## src/rtl/dds_freq_meter.sv

```systemverilog
// dds_freq_meter: frequency word of a sampled periodic waveform, from the span of 2^AVG_LOG2 rising mid-scale crossings.
// Latency: valid pulses FW_W+2 clk edges after the edge that samples the final crossing (1 detect stage + FW_W divide steps + 1 result load).
// Backpressure: none; start is honoured only in IDLE and not in the clk where valid is high. Optional macro: DDS_FREQ_METER_HYST_EN.
module dds_freq_meter #(
    parameter int DAT_W    = 14,
    parameter int FW_W     = 32,
    parameter int AVG_LOG2 = 3,
    parameter int TMO_W    = 24,
    parameter int HYST     = 64
) (
    input  logic             clk,
    input  logic             rst,
    input  logic             int_dff_en,
    input  logic [DAT_W-1:0] din,
    input  logic             start,
    output logic             busy,
    output logic             valid,
    output logic             timeout,
    output logic [TMO_W-1:0] ticks,
    output logic [FW_W-1:0]  freq_word_out
);

`ifdef DDS_FREQ_METER_HYST_EN
    localparam int HYST_EFF = HYST;
`else
    // Zero band: a crossing is simply "previous enabled sample below mid, current at/above mid".
    localparam int HYST_EFF = 0;
`endif

    localparam int MID     = 1 << (DAT_W - 1);
    localparam int HI_THR  = MID + HYST_EFF;
    localparam int LO_THR  = MID - HYST_EFF;
    localparam int PERIODS = 1 << AVG_LOG2;
    localparam int PER_W   = AVG_LOG2 + 1;
    localparam int REM_W   = TMO_W + 1;
    localparam int BIT_W   = $clog2(FW_W);

    localparam logic [TMO_W-1:0] TICK_MAX = '1;
    localparam logic [PER_W-1:0] PER_LAST = PER_W'(PERIODS - 1);
    localparam logic [BIT_W-1:0] BIT_LAST = BIT_W'(FW_W - 1);
    // Quotient bits above FW_W-1 are zero whenever ticks > 2^AVG_LOG2, so the
    // partial remainder entering the first kept bit is just 2^AVG_LOG2.
    localparam logic [REM_W-1:0] REM_INIT = REM_W'(PERIODS);

    typedef enum logic [2:0] {
        S_IDLE = 3'd0,
        S_ARM  = 3'd1,
        S_MEAS = 3'd2,
        S_DIV  = 3'd3,
        S_DONE = 3'd4
    } state_t;

    state_t           state_q, state_d;

    logic             start_acc;
    int               din_int;
    logic             smp_lo, smp_hi, cross_now;
    logic             low_q, en_q, cross_q;

    logic [TMO_W-1:0] tick_q;
    logic [PER_W-1:0] per_q;
    logic             tmo_q;
    logic             tick_max, fin_cross, div_last;

    logic [TMO_W-1:0] den_q;
    logic [REM_W-1:0] rem_q, rem_shl;
    logic [FW_W-1:0]  quo_q;
    logic [BIT_W-1:0] bit_q;
    logic             q_bit, div_sat;

    logic             valid_q, timeout_q;
    logic [TMO_W-1:0] ticks_q;
    logic [FW_W-1:0]  freq_q;

    // A start coinciding with valid is dropped even though the FSM is already back in IDLE.
    assign start_acc = start && (state_q == S_IDLE) && !valid_q;

    assign din_int   = int'(din);
    assign smp_lo    = (din_int < LO_THR);
    assign smp_hi    = (din_int >= HI_THR);
    assign cross_now = low_q && smp_hi;

    assign tick_max  = (tick_q == TICK_MAX);
    assign fin_cross = cross_q && (per_q == PER_LAST);
    assign div_last  = (bit_q == BIT_LAST);

    assign rem_shl   = {rem_q[REM_W-2:0], 1'b0};
    assign q_bit     = (rem_shl >= {1'b0, den_q});
    assign div_sat   = ({1'b0, den_q} <= REM_INIT);

    // Crossing detector: evaluated on enabled samples only, registered so the FSM sees a clean one-cycle stage.
    always_ff @(posedge clk or posedge rst) begin
        if (rst) begin
            low_q   <= 1'b0;
            en_q    <= 1'b0;
            cross_q <= 1'b0;
        end else if (start_acc) begin
            low_q   <= 1'b0;
            en_q    <= 1'b0;
            cross_q <= 1'b0;
        end else begin
            en_q    <= int_dff_en;
            cross_q <= int_dff_en && cross_now;
            if (int_dff_en) begin
                if (cross_now) begin
                    low_q <= 1'b0;
                end else if (smp_lo) begin
                    low_q <= 1'b1;
                end
            end
        end
    end

    // FSM state register.
    always_ff @(posedge clk or posedge rst) begin
        if (rst) begin
            state_q <= S_IDLE;
        end else begin
            state_q <= state_d;
        end
    end

    // FSM next state: timeout on a saturated tick counter wins over a same-sample crossing.
    always_comb begin
        state_d = state_q;
        case (state_q)
            S_IDLE: begin
                if (start_acc) state_d = S_ARM;
            end
            S_ARM: begin
                if (en_q) begin
                    if (tick_max)     state_d = S_DONE;
                    else if (cross_q) state_d = S_MEAS;
                end
            end
            S_MEAS: begin
                if (en_q) begin
                    if (tick_max)       state_d = S_DONE;
                    else if (fin_cross) state_d = S_DIV;
                end
            end
            S_DIV: begin
                if (div_last) state_d = S_DONE;
            end
            S_DONE: begin
                state_d = S_IDLE;
            end
            default: begin
                state_d = S_IDLE;
            end
        endcase
    end

    // FSM outputs.
    always_comb begin
        busy = (state_q != S_IDLE);
    end

    // Tick/period counting, restoring divider and result registers.
    always_ff @(posedge clk or posedge rst) begin
        if (rst) begin
            tick_q    <= '0;
            per_q     <= '0;
            tmo_q     <= 1'b0;
            den_q     <= '0;
            rem_q     <= '0;
            quo_q     <= '0;
            bit_q     <= '0;
            valid_q   <= 1'b0;
            timeout_q <= 1'b0;
            ticks_q   <= '0;
            freq_q    <= '0;
        end else begin
            valid_q <= 1'b0;
            case (state_q)
                S_IDLE: begin
                    if (start_acc) begin
                        tick_q <= '0;
                        per_q  <= '0;
                        tmo_q  <= 1'b0;
                    end
                end
                S_ARM: begin
                    if (en_q) begin
                        if (tick_max) begin
                            tmo_q <= 1'b1;
                        end else if (cross_q) begin
                            tick_q <= '0;
                        end else begin
                            tick_q <= tick_q + TMO_W'(1);
                        end
                    end
                end
                S_MEAS: begin
                    if (en_q) begin
                        if (tick_max) begin
                            tmo_q <= 1'b1;
                        end else begin
                            tick_q <= tick_q + TMO_W'(1);
                            if (cross_q) begin
                                per_q <= per_q + PER_W'(1);
                                if (per_q == PER_LAST) begin
                                    den_q <= tick_q + TMO_W'(1);
                                    rem_q <= REM_INIT;
                                    quo_q <= '0;
                                    bit_q <= '0;
                                end
                            end
                        end
                    end
                end
                S_DIV: begin
                    rem_q <= q_bit ? (rem_shl - {1'b0, den_q}) : rem_shl;
                    quo_q <= {quo_q[FW_W-2:0], q_bit};
                    bit_q <= bit_q + BIT_W'(1);
                end
                S_DONE: begin
                    valid_q   <= 1'b1;
                    timeout_q <= tmo_q;
                    ticks_q   <= tmo_q ? TICK_MAX : den_q;
                    freq_q    <= tmo_q ? '0 : (div_sat ? '1 : quo_q);
                end
                default: begin
                    valid_q <= 1'b0;
                end
            endcase
        end
    end

    assign valid         = valid_q;
    assign timeout       = timeout_q;
    assign ticks         = ticks_q;
    assign freq_word_out = freq_q;

endmodule

```

## config.mk

```make
export PLATFORM = asap7
export DESIGN_NAME = dds_freq_meter
export DESIGN_NICKNAME = d
export VERILOG_FILES = /design/src/rtl/dds_freq_meter.sv
export SDC_FILE = /design/constraint.sdc
export NUM_CORES = 1
export LEC_CHECK = 0
export ABC_AREA = 0
export BUFFER_PORTS_ARGS = -buffer_cell BUFx2_ASAP7_75t_R
export CAP_MARGIN = 30
export CORE_MARGIN = 3
export CORE_UTILIZATION = 45
export CORNER = WC
export CTS_BUF_LIST = BUFx16f_ASAP7_75t_R
export CTS_CLUSTER_DIAMETER = 30
export CTS_CLUSTER_SIZE = 25
export DETAILED_ROUTE_END_ITERATION = 10
export SYNTH_ARGS = -nofsm -noshare
export SYNTH_HDL_FRONTEND = slang
export SYNTH_SLANG_ARGS = --single-unit
export TNS_END_PERCENT = 20
```

## constraint.sdc

```tcl
# times in ps, capacitances in fF
create_clock -name clk -period 1670 [get_ports clk]
set_input_delay 83.5 -clock clk [delete_from_list [all_inputs] [get_ports clk]]
set_output_delay 83.5 -clock clk [all_outputs]
set_load 5 [all_outputs]
```

Word level (Yosys, flattened, before mapping)
Index checks and enable logic that the tools add are counted.
{"block": "word_totals", "register_bits": 178, "input_bits": 18, "output_inout_bits": 59, "elab_cells": 116}
{"block": "classes", "n_addsub": 4, "order_cmp": 4, "eq_ne": 19, "n_mux": 51, "bitwise": 1, "n_reduce_logical": 22}
{"op": "$mux W24", "count": 12}
{"op": "$mux W32", "count": 6}
{"op": "$pmux W24 S3", "count": 1}
{"op": "$pmux W32 S2", "count": 1}
{"op": "$pmux W24 S2", "count": 1}
{"op": "$ge A25 B24 Y1", "count": 1}
{"op": "$add A24 B1 Y24 const B", "count": 1}
{"op": "$eq A24 B24 Y1 const B", "count": 1}
{"op": "$le A24 B4 Y1 const B", "count": 1}
{"op": "$mux W3", "count": 8}
{"op": "$sub A24 B24 Y24", "count": 1}
{"op": "$mux W5", "count": 4}
{"op": "$mux W4", "count": 4}
{"op": "$ne A2 B2 Y1 const B", "count": 8}
{"op": "$reduce_and A5 Y1", "count": 3}
{"op": "$ge A14 B14 Y1 const B", "count": 1}
{"op": "$lt A14 B14 Y1 const B", "count": 1}
{"op": "$pmux W3 S4", "count": 1}
{"op": "$reduce_and A6 Y1", "count": 2}
{"op": "$mux W1", "count": 10}
{"op": "$pmux W5 S2", "count": 1}
{"op": "$reduce_bool A3 Y1", "count": 3}
{"op": "$pmux W4 S2", "count": 1}
{"op": "$reduce_bool A2 Y1", "count": 4}
{"op": "other kinds (17)", "count": 24}

Longest topological paths before layout
Gate-level depths: netlist of the first run.
{"block": "logic_depth", "ltp_word": 6, "ltp_mapped": 16, "mapped_depth_nobuf": 11}

Least setup slack after synthesis of the first run
No wires, ideal clock.
{"block": "synth_path", "path_type": "reg2reg", "from": "register tick_q[1]", "to": "register quo_q[26]", "arrival_ps": 807.2, "required_time_ps": 1635.7, "slack_ps": 828.5, "path_stages_with_launch": 15, "period_less_slack_ps": 841.5, "path_cell_list": "DFFASRHQNx1 OR5x1 BUFx3 OR4x1 BUFx6f OR3x2 OR3x1 BUFx6f OR4x2 NOR2x1 OR3x1 AO21x1 BUFx3 BUFx2 AO22x2"}
{"block": "synth_via", "elab_chain_len": 3}
{"element": "start: declaration", "line": "60", "rtl": "logic [TMO_W-1:0] tick_q;"}
{"element": "start signal: assignment", "line": "190", "rtl": "tick_q <= tick_q + TMO_W'(1);"}
{"element": "start signal: assignment", "line": "199", "rtl": "tick_q <= tick_q + TMO_W'(1);"}
{"element": "$eq A24 B24 Y1", "line": "83", "rtl": "assign tick_max = (tick_q == TICK_MAX);"}
{"element": "$ne A2 B2 Y1 (no source line)"}
{"element": "$reduce_and A5 Y1 (no source line)"}
{"element": "end signal: assignment", "line": "214", "rtl": "quo_q <= {quo_q[FW_W-2:0], q_bit};"}
{"element": "end: declaration", "line": "67", "rtl": "logic [FW_W-1:0] quo_q;"}
Every way passes these cells.
A chain may end at the register's enable or synchronous reset.

Worst setup path in the final report of the first run
{"block": "layout_path", "from": "register tick_q[0]", "to": "register bit_q[1]"}
{"block": "layout_via", "elab_chain_len": 3}
{"element": "$eq A24 B24 Y1", "line": "83"}
{"element": "$ne A2 B2 Y1 (no source line)"}
{"element": "$reduce_and A5 Y1 (no source line)"}
{"element": "end signal: assignment", "line": "215", "rtl": "bit_q <= bit_q + BIT_W'(1);"}
{"element": "end: declaration", "line": "68", "rtl": "logic [BIT_W-1:0] bit_q;"}
Every way passes these cells.

==> qor.csv, run 1 <==
metric,value,unit
status,"finished, final reports clean",
Crit Path Max Fanout,34,
"Setup violations, final",0,
Placed Area,160,um2
vias in the first global route,8721,
critical path class,flip-flop to flip-flop,
Final Hold Viols,0,
pwr dens,3020,mW/mm2
P_int,0.296,mW
Most used DFF post-synth,DFFASRHQNx1,
final net count,1257,
CP Data Required Time,1721,ps
"Seq/Total Area, Yosys",44.9,%
P_sw,0.209,mW
Post-CTS Resized,0,
Vias,9906,
die width,24.3,um
Synth cell types,38,
GPL Wtd Cong,0.557,
Initial Utilization,46.3,%
total core area,324,um2
DIE AREA,589,um2
min Tclk post-route,1054,ps
Synth Cell Area,150,um2
setup TNS,0,ps
GRT Util Overall,6.03,%
Post CTS Setup Buffer Count,0,
initial DRC count,192,
# diodes,0,
maximum clock frequency,949,MHz
Inserted Clock Buffers,17,
Post-DP HPWL,2090,um
CP most frequent cell,OR3x1,
Sw Ratio,41.2,%
Critical Path End Type,flip-flop,
max-cap viol count,0,
# DRC,0,
most frequent cells in the layout,"DFFASRHQNx1 (178), TIEHIx1 (178), INVx1 (161), AO21x1 (103), BUFx2 (68)",
largest net degree at the start of global routing,71,
CTS H-tree lvls,4,
maximum vdd ir drop,1120,uV
Routed Antenna Nets,0,
Crit path largest cell delay,140,ps
post-synthesis average cell area,0.142,um2
gr ovfl total,0,
Clock Path Buffers,2,
DRT Wirelength,2960,um
Hold Crit Class,input port to flip-flop,
P_leak,1660,nW
"Slew Viols, Final",0,
post-route clock period utilization,63.1,%
TritonCTS clock tree,built,
Yosys top cell area share,44.9,%
Comb pwr share,50.7,%
drt wl/cell,2.14,um
Worst-path clk slew,21,ps
Cells after DPL,1351,
Final Cell Area,168,um2
CTS Hold Bufs,0,
RSZ-0062 raised after global routing,false,
fraction of layout cells with a size suffix above 1,26.3,%
global-route wire length before repair,4660,um
input/output buffers,63,
Worst-Margin Slew,267,ps
largest cells by area after synthesis,"DFFASRHQNx1 (45%), AO21x1 (6.1%), INVx1 (4.7%)",
final clock skew,14.2,ps
relative max-transition margin,16.4,%
yosys warns,1,
WP data arrival,1105,ps
async set-reset flop share out of synthesis,100,%
Reg power frac,29.2,%
die height,24.3,um
clock network fraction of design power,20.1,%
Worst path slowest cell,DFFASRHQNx1,
crit path launch type,flip-flop,
worst skew pair latency,90,ps
"area leader, netlist",DFFASRHQNx1,
synthesis-to-finish area growth,11.5,%
num rows,66,
DRT Pass-1 Iters,3,
Finished Layout Cells,1381,
cell count after synthesis,1060,
number of vias per cell,7.17,
critical path cell sequence,"OR5x1, OR4x1, OR3x2, OR3x1, OR4x2, NOR2x1, OR3x1, AO21x2, BUFx2, AO21x1, OA21x2",
# IOs,77,
clock sink count,178,
"flops & latches, synth",178,
root buffer selected by CTS,BUFx16f,
metrics by stage:
stage | worst slack (ps) | hold WS (ps) | util (%) | power [mW]
after floorplan | 730 | 80.2 | - | 0.381
after CTS | 614 | 19.0 | 51.7 | 0.511
after global placement | 626 | 83.2 | 49.4 | 0.406
after global routing | 578 | 19.2 | 51.7 | 0.528
after detailed placement | 623 | 85.0 | 49.4 | 0.408
final | 616 | 20.6 | 51.7 | 0.506
final cells by class:
class | count | area (um2)
Timing Repair Buffer | 71 | 5.31
Clock inverter | 13 | 1.90
Multi-Input combinational cell | 629 | 68.7
Clock buffer | 17 | 5.45
Tap cell | 132 | 3.85
Sequential cell | 178 | 67.5
Tie cell | 178 | 7.79
Fill cell | 1759 | 157
Inverter | 163 | 7.19
Yosys cell counts, drive strengths merged, types with 16 or more instances:
library cell / number
DFFASRHQN: 178
INV: 163
AO21: 105
BUF: 89
AND3: 59
OA211: 44
OAI21: 40
XNOR2: 40
AOI21: 39
NAND2: 39
AO22: 38
OA21: 37
AND2: 35
AO32: 27
OR3: 26
MAJ: 21
OR2: 16
power by group through the flow:
stage          sequential, mW  combinational (mW)  clock [mW]
6_report                0.148               0.257       0.102
2_1_floorplan           0.144               0.237           0
5_1_grt                 0.150               0.271       0.106
4_1_cts                 0.148               0.259       0.103
3_5_place_dp            0.150               0.259           0
3_3_place_gp            0.149               0.257           0
sequential cells by signal, summed over array words and instances, names as in the netlist, 3 cells and up:
signal	flops
state_q	3
quo_q	32
bit_q	5
den_q	24
tick_q	24
freq_word_out	32
ticks	24
rem_q	24
per_q	4
kinds of logic (layout without fill, tap and decap cells):
logic type / count (synthesis) / in the layout / share of synthesized area, %
compound gates: 340 / 340 / 24.9
xor+xnor: 47 / 47 / 5.02
fa+ha+maj: 22 / 22 / 1.97
buf+inv: 252 / 264 / 9.40
flops: 178 / 178 / 44.9
other cells: 1 / 178 / 0.0291
simple gates: 220 / 220 / 13.8
worst max-delay path: cells and delay by family (launching register included):
kind / cells / cell delay [ps]
AOI/OAI and AO/OA: 3 / 177
and+or+nand+nor: 7 / 571
DFF: 1 / 140
buffers and inverters: 1 / 118
per-layer routing:
layer | up-vias | GRT usage (%) | routed length (um)
M6 | 0 | 0 | 0
M3 | 388 | 12.0 | 1460
M1 | 3765 | - | -
M2 | 5684 | 14.6 | 1270
M4 | 69 | 1.18 | 159
M7 | - | 0 | 0
M5 | 0 | 1.44 | 74
final timing paths:
check / slack (ps) / end / depth (start not counted) / startpoint
max in group asynchronous: 1388 / rem_q[14] / 3 / rst
worst min-delay path: 21 / cross_q / 2 / din[13]
worst max-delay path: 616 / bit_q[1] / 11 / tick_q[0]
min in group asynchronous: 47 / low_q / 2 / rst
worst max register to register: 616 / bit_q[1] / 11 / tick_q[0]
worst min register to register: 83 / ticks[6] / 1 / ticks[6]
Power figures use the tool's default switching activity.
==> run 2: changes to the inputs <==
ABC_AREA = 1   (was 0)
clock period = 1080 ps   (was 1670 ps; I/O delays follow)
==> run 2 against run 1 <==
Effect of this change:
- combinational power grew 82%
- total power increased by 66%
- critical endpoint is now quo_q[8]
- non-clock buffer count increased by 5
- synthesized cell count up 8.9%
- sequential cell count is the same
- cell count up 9.9%
- worst setup slack got worse by 320 ps
- final area increased by 9.0%
==> qor.csv, run 2 <==
metric,value,unit
status,"finished, final reports clean",
Final WS setup,293,ps
initial DRC count,178,
die height,25.0,um
WP data arrival,855,ps
largest net degree at the start of global routing,88,
GRT Util Overall,6.23,%
input/output buffers,63,
Final Hold Viols,0,
Worst-Margin Slew,266,ps
Critical Path Sink,quo_q[8],
r2r startpoint,tick_q[0],
Critical Path End Type,flip-flop,
cell count after synthesis,1154,
"flops & latches, synth",178,
"commonest non-fill, non-tap cell in the layout",INVx1,
Clock Path Buffers,2,
yosys warns,1,
drt wl/cell,2.08,um
Cells after DPL,1486,
top-count cell post-synth,INVx1,
min Tclk post-route,787,ps
Finished Layout Cells,1518,
fraction of layout cells with a size suffix above 1,16.2,%
Crit. path cell count,10,
Post-DP HPWL,2380,um
crit path launch type,flip-flop,
largest cells by area after synthesis,"DFFASRHQNx1 (41%), OAI21x1 (11%), NAND2x1 (7.8%)",
total core area,353,um2
synthesis-to-finish area growth,12.2,%
Inserted Clock Buffers,17,
DRT Pass-1 Iters,3,
die width,25.0,um
post-place setup slack,298,ps
fillers,1914,
post-route clock period utilization,72.8,%
TritonCTS clock tree,built,
RSZ-0062 raised after global routing,false,
Synth cell types,37,
Hold Crit Depth,3,
CP Data Required Time,1149,ps
Crit Path Max Fanout,27,
reg2reg path depth,10,
pwr dens,4590,mW/mm2
maximum clock frequency,1270,MHz
CTS H-tree lvls,4,
number of vias per cell,6.75,
# DRC,0,
vias in the first global route,9411,
reg-to-reg endpoint,quo_q[8],
gr ovfl total,0,
global-route wire length before repair,5020,um
reg2reg setup slack,293,ps
Vias,10200,
clock sink count,178,
P_leak,1710,nW
max-cap viol count,0,
Crit path largest cell delay,144,ps
# IOs,77,
DIE AREA,626,um2
setup TNS,0,ps
critical path's top delay family,simple AND/OR/NAND/NOR gates,
GPL Wtd Cong,0.540,
"area leader, netlist",DFFASRHQNx1,
"Setup violations, final",0,
num rows,69,
Post CTS Setup Buffer Count,0,
post-synthesis average cell area,0.141,um2
Worst path slowest cell,NAND2x2,
critical path cell sequence,"NOR3x2, NAND3x2, NOR3x2, NAND3x2, NOR2x2, INVx3, NAND2x2, NAND2x2, BUFx3, OAI22x1",
fin util,51.7,%
async set-reset flop share out of synthesis,100,%
worst skew pair latency,88,ps
WP buf/inv,2,
DRT Wirelength,3150,um
final clock skew,10.9,ps
final net count,1387,
Yosys top cell area share,41.4,%
Most used DFF post-synth,DFFASRHQNx1,
relative max-transition margin,17.0,%
Post-synth top cells,"INVx1 (191), DFFASRHQNx1 (178), OAI21x1 (153)",
most frequent cells in the layout,"INVx1 (190), DFFASRHQNx1 (178), TIEHIx1 (178), OAI21x1 (153), NAND2x1 (146)",
worst setup path startpoint,tick_q[0],
Hold WS,8.32,ps
"Seq/Total Area, Yosys",41.4,%
maximum vdd ir drop,1620,uV
Hold Crit Class,input port to flip-flop,
# diodes,0,
Initial Utilization,46.1,%
Routed Antenna Nets,0,
root buffer selected by CTS,BUFx16f,
critical path class,flip-flop to flip-flop,
Worst-path clk slew,19,ps
"Slew Viols, Final",0,
Synth Cell Area,163,um2
run 2: metrics by stage:
stage               total power, mW  instance area [um2]
finish                        0.839                  183
global route                  0.878                  183
CTS                           0.849                  183
detailed placement            0.689                  175
global placement              0.686                  175
floorplan                     0.627                  171
run 2: worst min-delay path by stage:
stage,startpoint,to
floorplan,din[13],cross_q
global placement,ticks[3],ticks[3]
detailed placement,ticks[4],ticks[4]
CTS,int_dff_en,en_q
global route,int_dff_en,en_q
finish,int_dff_en,en_q
run 2: logic make-up after synthesis:
logic type | after synthesis | synth area share (%)
AO/OA/AOI/OAI | 333 | 25.0
other | 1 | 0.0269
XOR/XNOR | 60 | 5.91
adder cells (fa/ha/maj) | 2 | 0.206
AND/OR/NAND/NOR | 325 | 19.1
flip-flops | 178 | 41.4
buffers and inverters | 255 | 8.40
run 2: metal layers:
metal  vias to the layer above  GRT usage (%)  wire length [um]
M6                           0              0                 0
M7                           -              0                 0
M1                        3965              -                 -
M4                          66           1.56               162
M2                        5873           14.9              1360
M5                           0           1.36                67
M3                         343           12.3              1560
run 2: area by class of cell:
class                           count  area [um2]  share of cell area [%]
Inverter                          197        8.82                    4.83
Tie cell                          178        7.79                    4.26
Multi-Input combinational cell    720        81.7                    44.7
Clock buffer                       17        5.45                    2.99
Sequential cell                   178        67.5                    36.9
Tap cell                          138        4.02                    2.20
Timing Repair Buffer               76        5.70                    3.12
Clock inverter                     14        1.74                   0.950
run 2: worst register-to-register path: stages (launching register included):
cell and delay [ps]:
DFFASRHQNx1 120, NOR3x2 55, NAND3x2 43, NOR3x2 44, NAND3x2 51, NOR2x2 43, INVx3 34, NAND2x2 61
NAND2x2 149, BUFx3 129, OAI22x1 41
run 2: power by group:
group | total, mW | internal (mW) | switching [mW]
clock | 0.158 | 0.0900 | 0.0682
combinational | 0.467 | 0.169 | 0.296
sequential | 0.214 | 0.177 | 0.0363
total | 0.839 | 0.436 | 0.401
run 2: what timing repair did:
action,CTS,global route
hold buffers,1,0
resized for setup,0,0
endpoints found under the hold margin,1,0
==> run 3: changes to the inputs <==
PLACE_DENSITY = 0.66   (was unset)
clock period = 720 ps   (was 1080 ps; I/O delays follow)
==> run 3 against run 2 <==
Effect of this change:
- register-to-register slack got worse by 190 ps
- total power rose by 50%
- worst hold slack improved by 3.4 ps
- largest power group unchanged
- first-iteration DRC count rose by 16%
- clock skew fell by 0.75 ps
- sequential cell count did not move
- sequential share of layout area fell by 0.11 points
- critical path depth did not move
- routed wire length fell by 0.92%
==> qor.csv, run 3 (synthesis results as in run 2) <==
metric,value,unit
die height,25.0,um
Register Area,67.5,um2
min Tclk post-route,614,ps
r2r startpoint,tick_q[0],
TritonCTS clock tree,built,
num rows,69,
M4 usage,1.53,%
reg-to-reg endpoint,den_q[3],
CP Data Required Time,766,ps
M2 usage,14.9,%
WP buf/inv,2,
fillers,1881,
maximum vdd ir drop,2640,uV
Worst-path clk slew,19,ps
most frequent cells in the layout,"INVx1 (190), DFFASRHQNx1 (178), TIEHIx1 (178), OAI21x1 (153), NAND2x1 (146)",
Critical Path End Type,flip-flop,
final clock skew,10.2,ps
"Setup violations, final",0,
Post-CTS Resized,0,
DRT Pass-1 Iters,2,
total core area,353,um2
global-route wire length before repair,5050,um
synthesis-to-finish area growth,12.5,%
Routed Antenna Nets,0,
"commonest non-fill, non-tap cell in the layout",INVx1,
worst skew pair latency,89,ps
# DRC,0,
final net count,1397,
setup TNS,0,ps
Initial Utilization,46.1,%
"Slew Viols, Final",0,
wire length on M4,198,um
fraction of layout cells with a size suffix above 1,16.9,%
Inserted Clock Buffers,17,
# IOs,77,
maximum clock frequency,1630,MHz
DRT M2 WL,1290,um
area taken by multi-input logic gates,81.7,um2
grt M3 use,12.4,%
Crit. path cell count,10,
worst setup path startpoint,tick_q[0],
reg2reg setup slack,106,ps
input/output buffers,63,
clock sink count,178,
WP data arrival,661,ps
post-route clock period utilization,85.3,%
Crit Path Max Fanout,22,
Critical Path Sink,den_q[3],
Final Cell Area,183,um2
RSZ-0062 raised after global routing,false,
critical path class,flip-flop to flip-flop,
reg2reg path depth,10,
M3 wire length,1560,um
critical path cell sequence,"NOR3x2, NAND3x2, NOR3x2, NAND3x2, NOR2x2, INVx3, NAND2x2, NOR2x2, INVx2, OAI21x1",
Worst path slowest cell,DFFASRHQNx1,
gr ovfl total,0,
Placed Area,176,um2
pwr dens,6880,mW/mm2
die width,25.0,um
max-cap viol count,0,
# diodes,0,
Post-DP HPWL,2340,um
drt wl/cell,2.04,um
global route hottest layer,M2,
CTS H-tree lvls,4,
critical path's top delay family,simple AND/OR/NAND/NOR gates,
DRT Wirelength,3120,um
relative max-transition margin,23.2,%
Crit path largest cell delay,121,ps
initial DRC count,206,
Final Hold Viols,0,
status,"finished, final reports clean",
DIE AREA,626,um2
Clock Path Buffers,2,
Hold Crit Class,input port to asynchronous set/reset pin,
GPL Wtd Cong,0.552,
Worst-Margin Slew,246,ps
P_leak,1730,nW
GRT Util Overall,6.22,%
crit path launch type,flip-flop,
largest net degree at the start of global routing,72,
Vias,10300,
root buffer selected by CTS,BUFx16f,
vias in the first global route,9436,
number of vias per cell,6.75,
## run 3: cell type report
| cell class | count | share of cell area [%] |
|---|---|---|
| Tap cell | 138 | 2.20 |
| Sequential cell | 178 | 36.8 |
| Clock inverter | 15 | 0.748 |
| Timing Repair Buffer | 86 | 3.60 |
| Inverter | 197 | 4.83 |
| Clock buffer | 17 | 2.98 |
| Tie cell | 178 | 4.25 |
| Multi-Input combinational cell | 720 | 44.6 |
## run 3: worst min-delay path by stage
stage               start        end  depth (start not counted)
2_1_floorplan     din[13]    cross_q                          1
3_3_place_gp      din[13]    cross_q                          2
3_5_place_dp      din[13]    cross_q                          2
4_1_cts        int_dff_en       en_q                          4
5_1_grt             start      tmo_q                          3
6_report              rst  quo_q[21]                          3
## run 3: per-layer routing
metal / part of all wire, % / vias up
M1: - / 3986
M2: 41 / 5872
M3: 50 / 385
M4: 6.3 / 74
M5: 2.2 / 0
M6: 0 / 0
M7: 0 / -
## run 3: through the flow
stage / hold WS [ps] / setup slack (ps) / total power [mW] / utilization (%) / std cells
floorplan: 38.7 / 194 / 0.938 / - / 1331
global placement: 69.7 / 116 / 1.03 / 49.9 / 1493
detailed placement: 69.7 / 110 / 1.03 / 49.9 / 1493
CTS: 8.69 / 97.2 / 1.27 / 51.9 / 1529
global route: 14.9 / 69.1 / 1.32 / 51.9 / 1529
finish: 11.7 / 106 / 1.26 / 51.9 / 1529
## run 3: repair_timing
item / in CTS / in global routing
setup endpoints to repair: 0 / 0
endpoints found under the hold margin: 61 / 0
setup buffers: 0 / 0
hold buffers: 4 / 0
## run 3: power breakdown
group / internal (mW) / total, mW / switching, mW
logic: 0.256 / 0.702 / 0.444
clock network: 0.135 / 0.238 / 0.102
registers: 0.266 / 0.321 / 0.0543
## run 3: worst register-to-register path, delay by kind of cell, from the launching register on
family / cells / stage delay (ps)
DFF: 1 / 121
buffers and inverters: 2 / 113
and+or+nand+nor: 7 / 303
AOI/OAI and AO/OA: 1 / 36
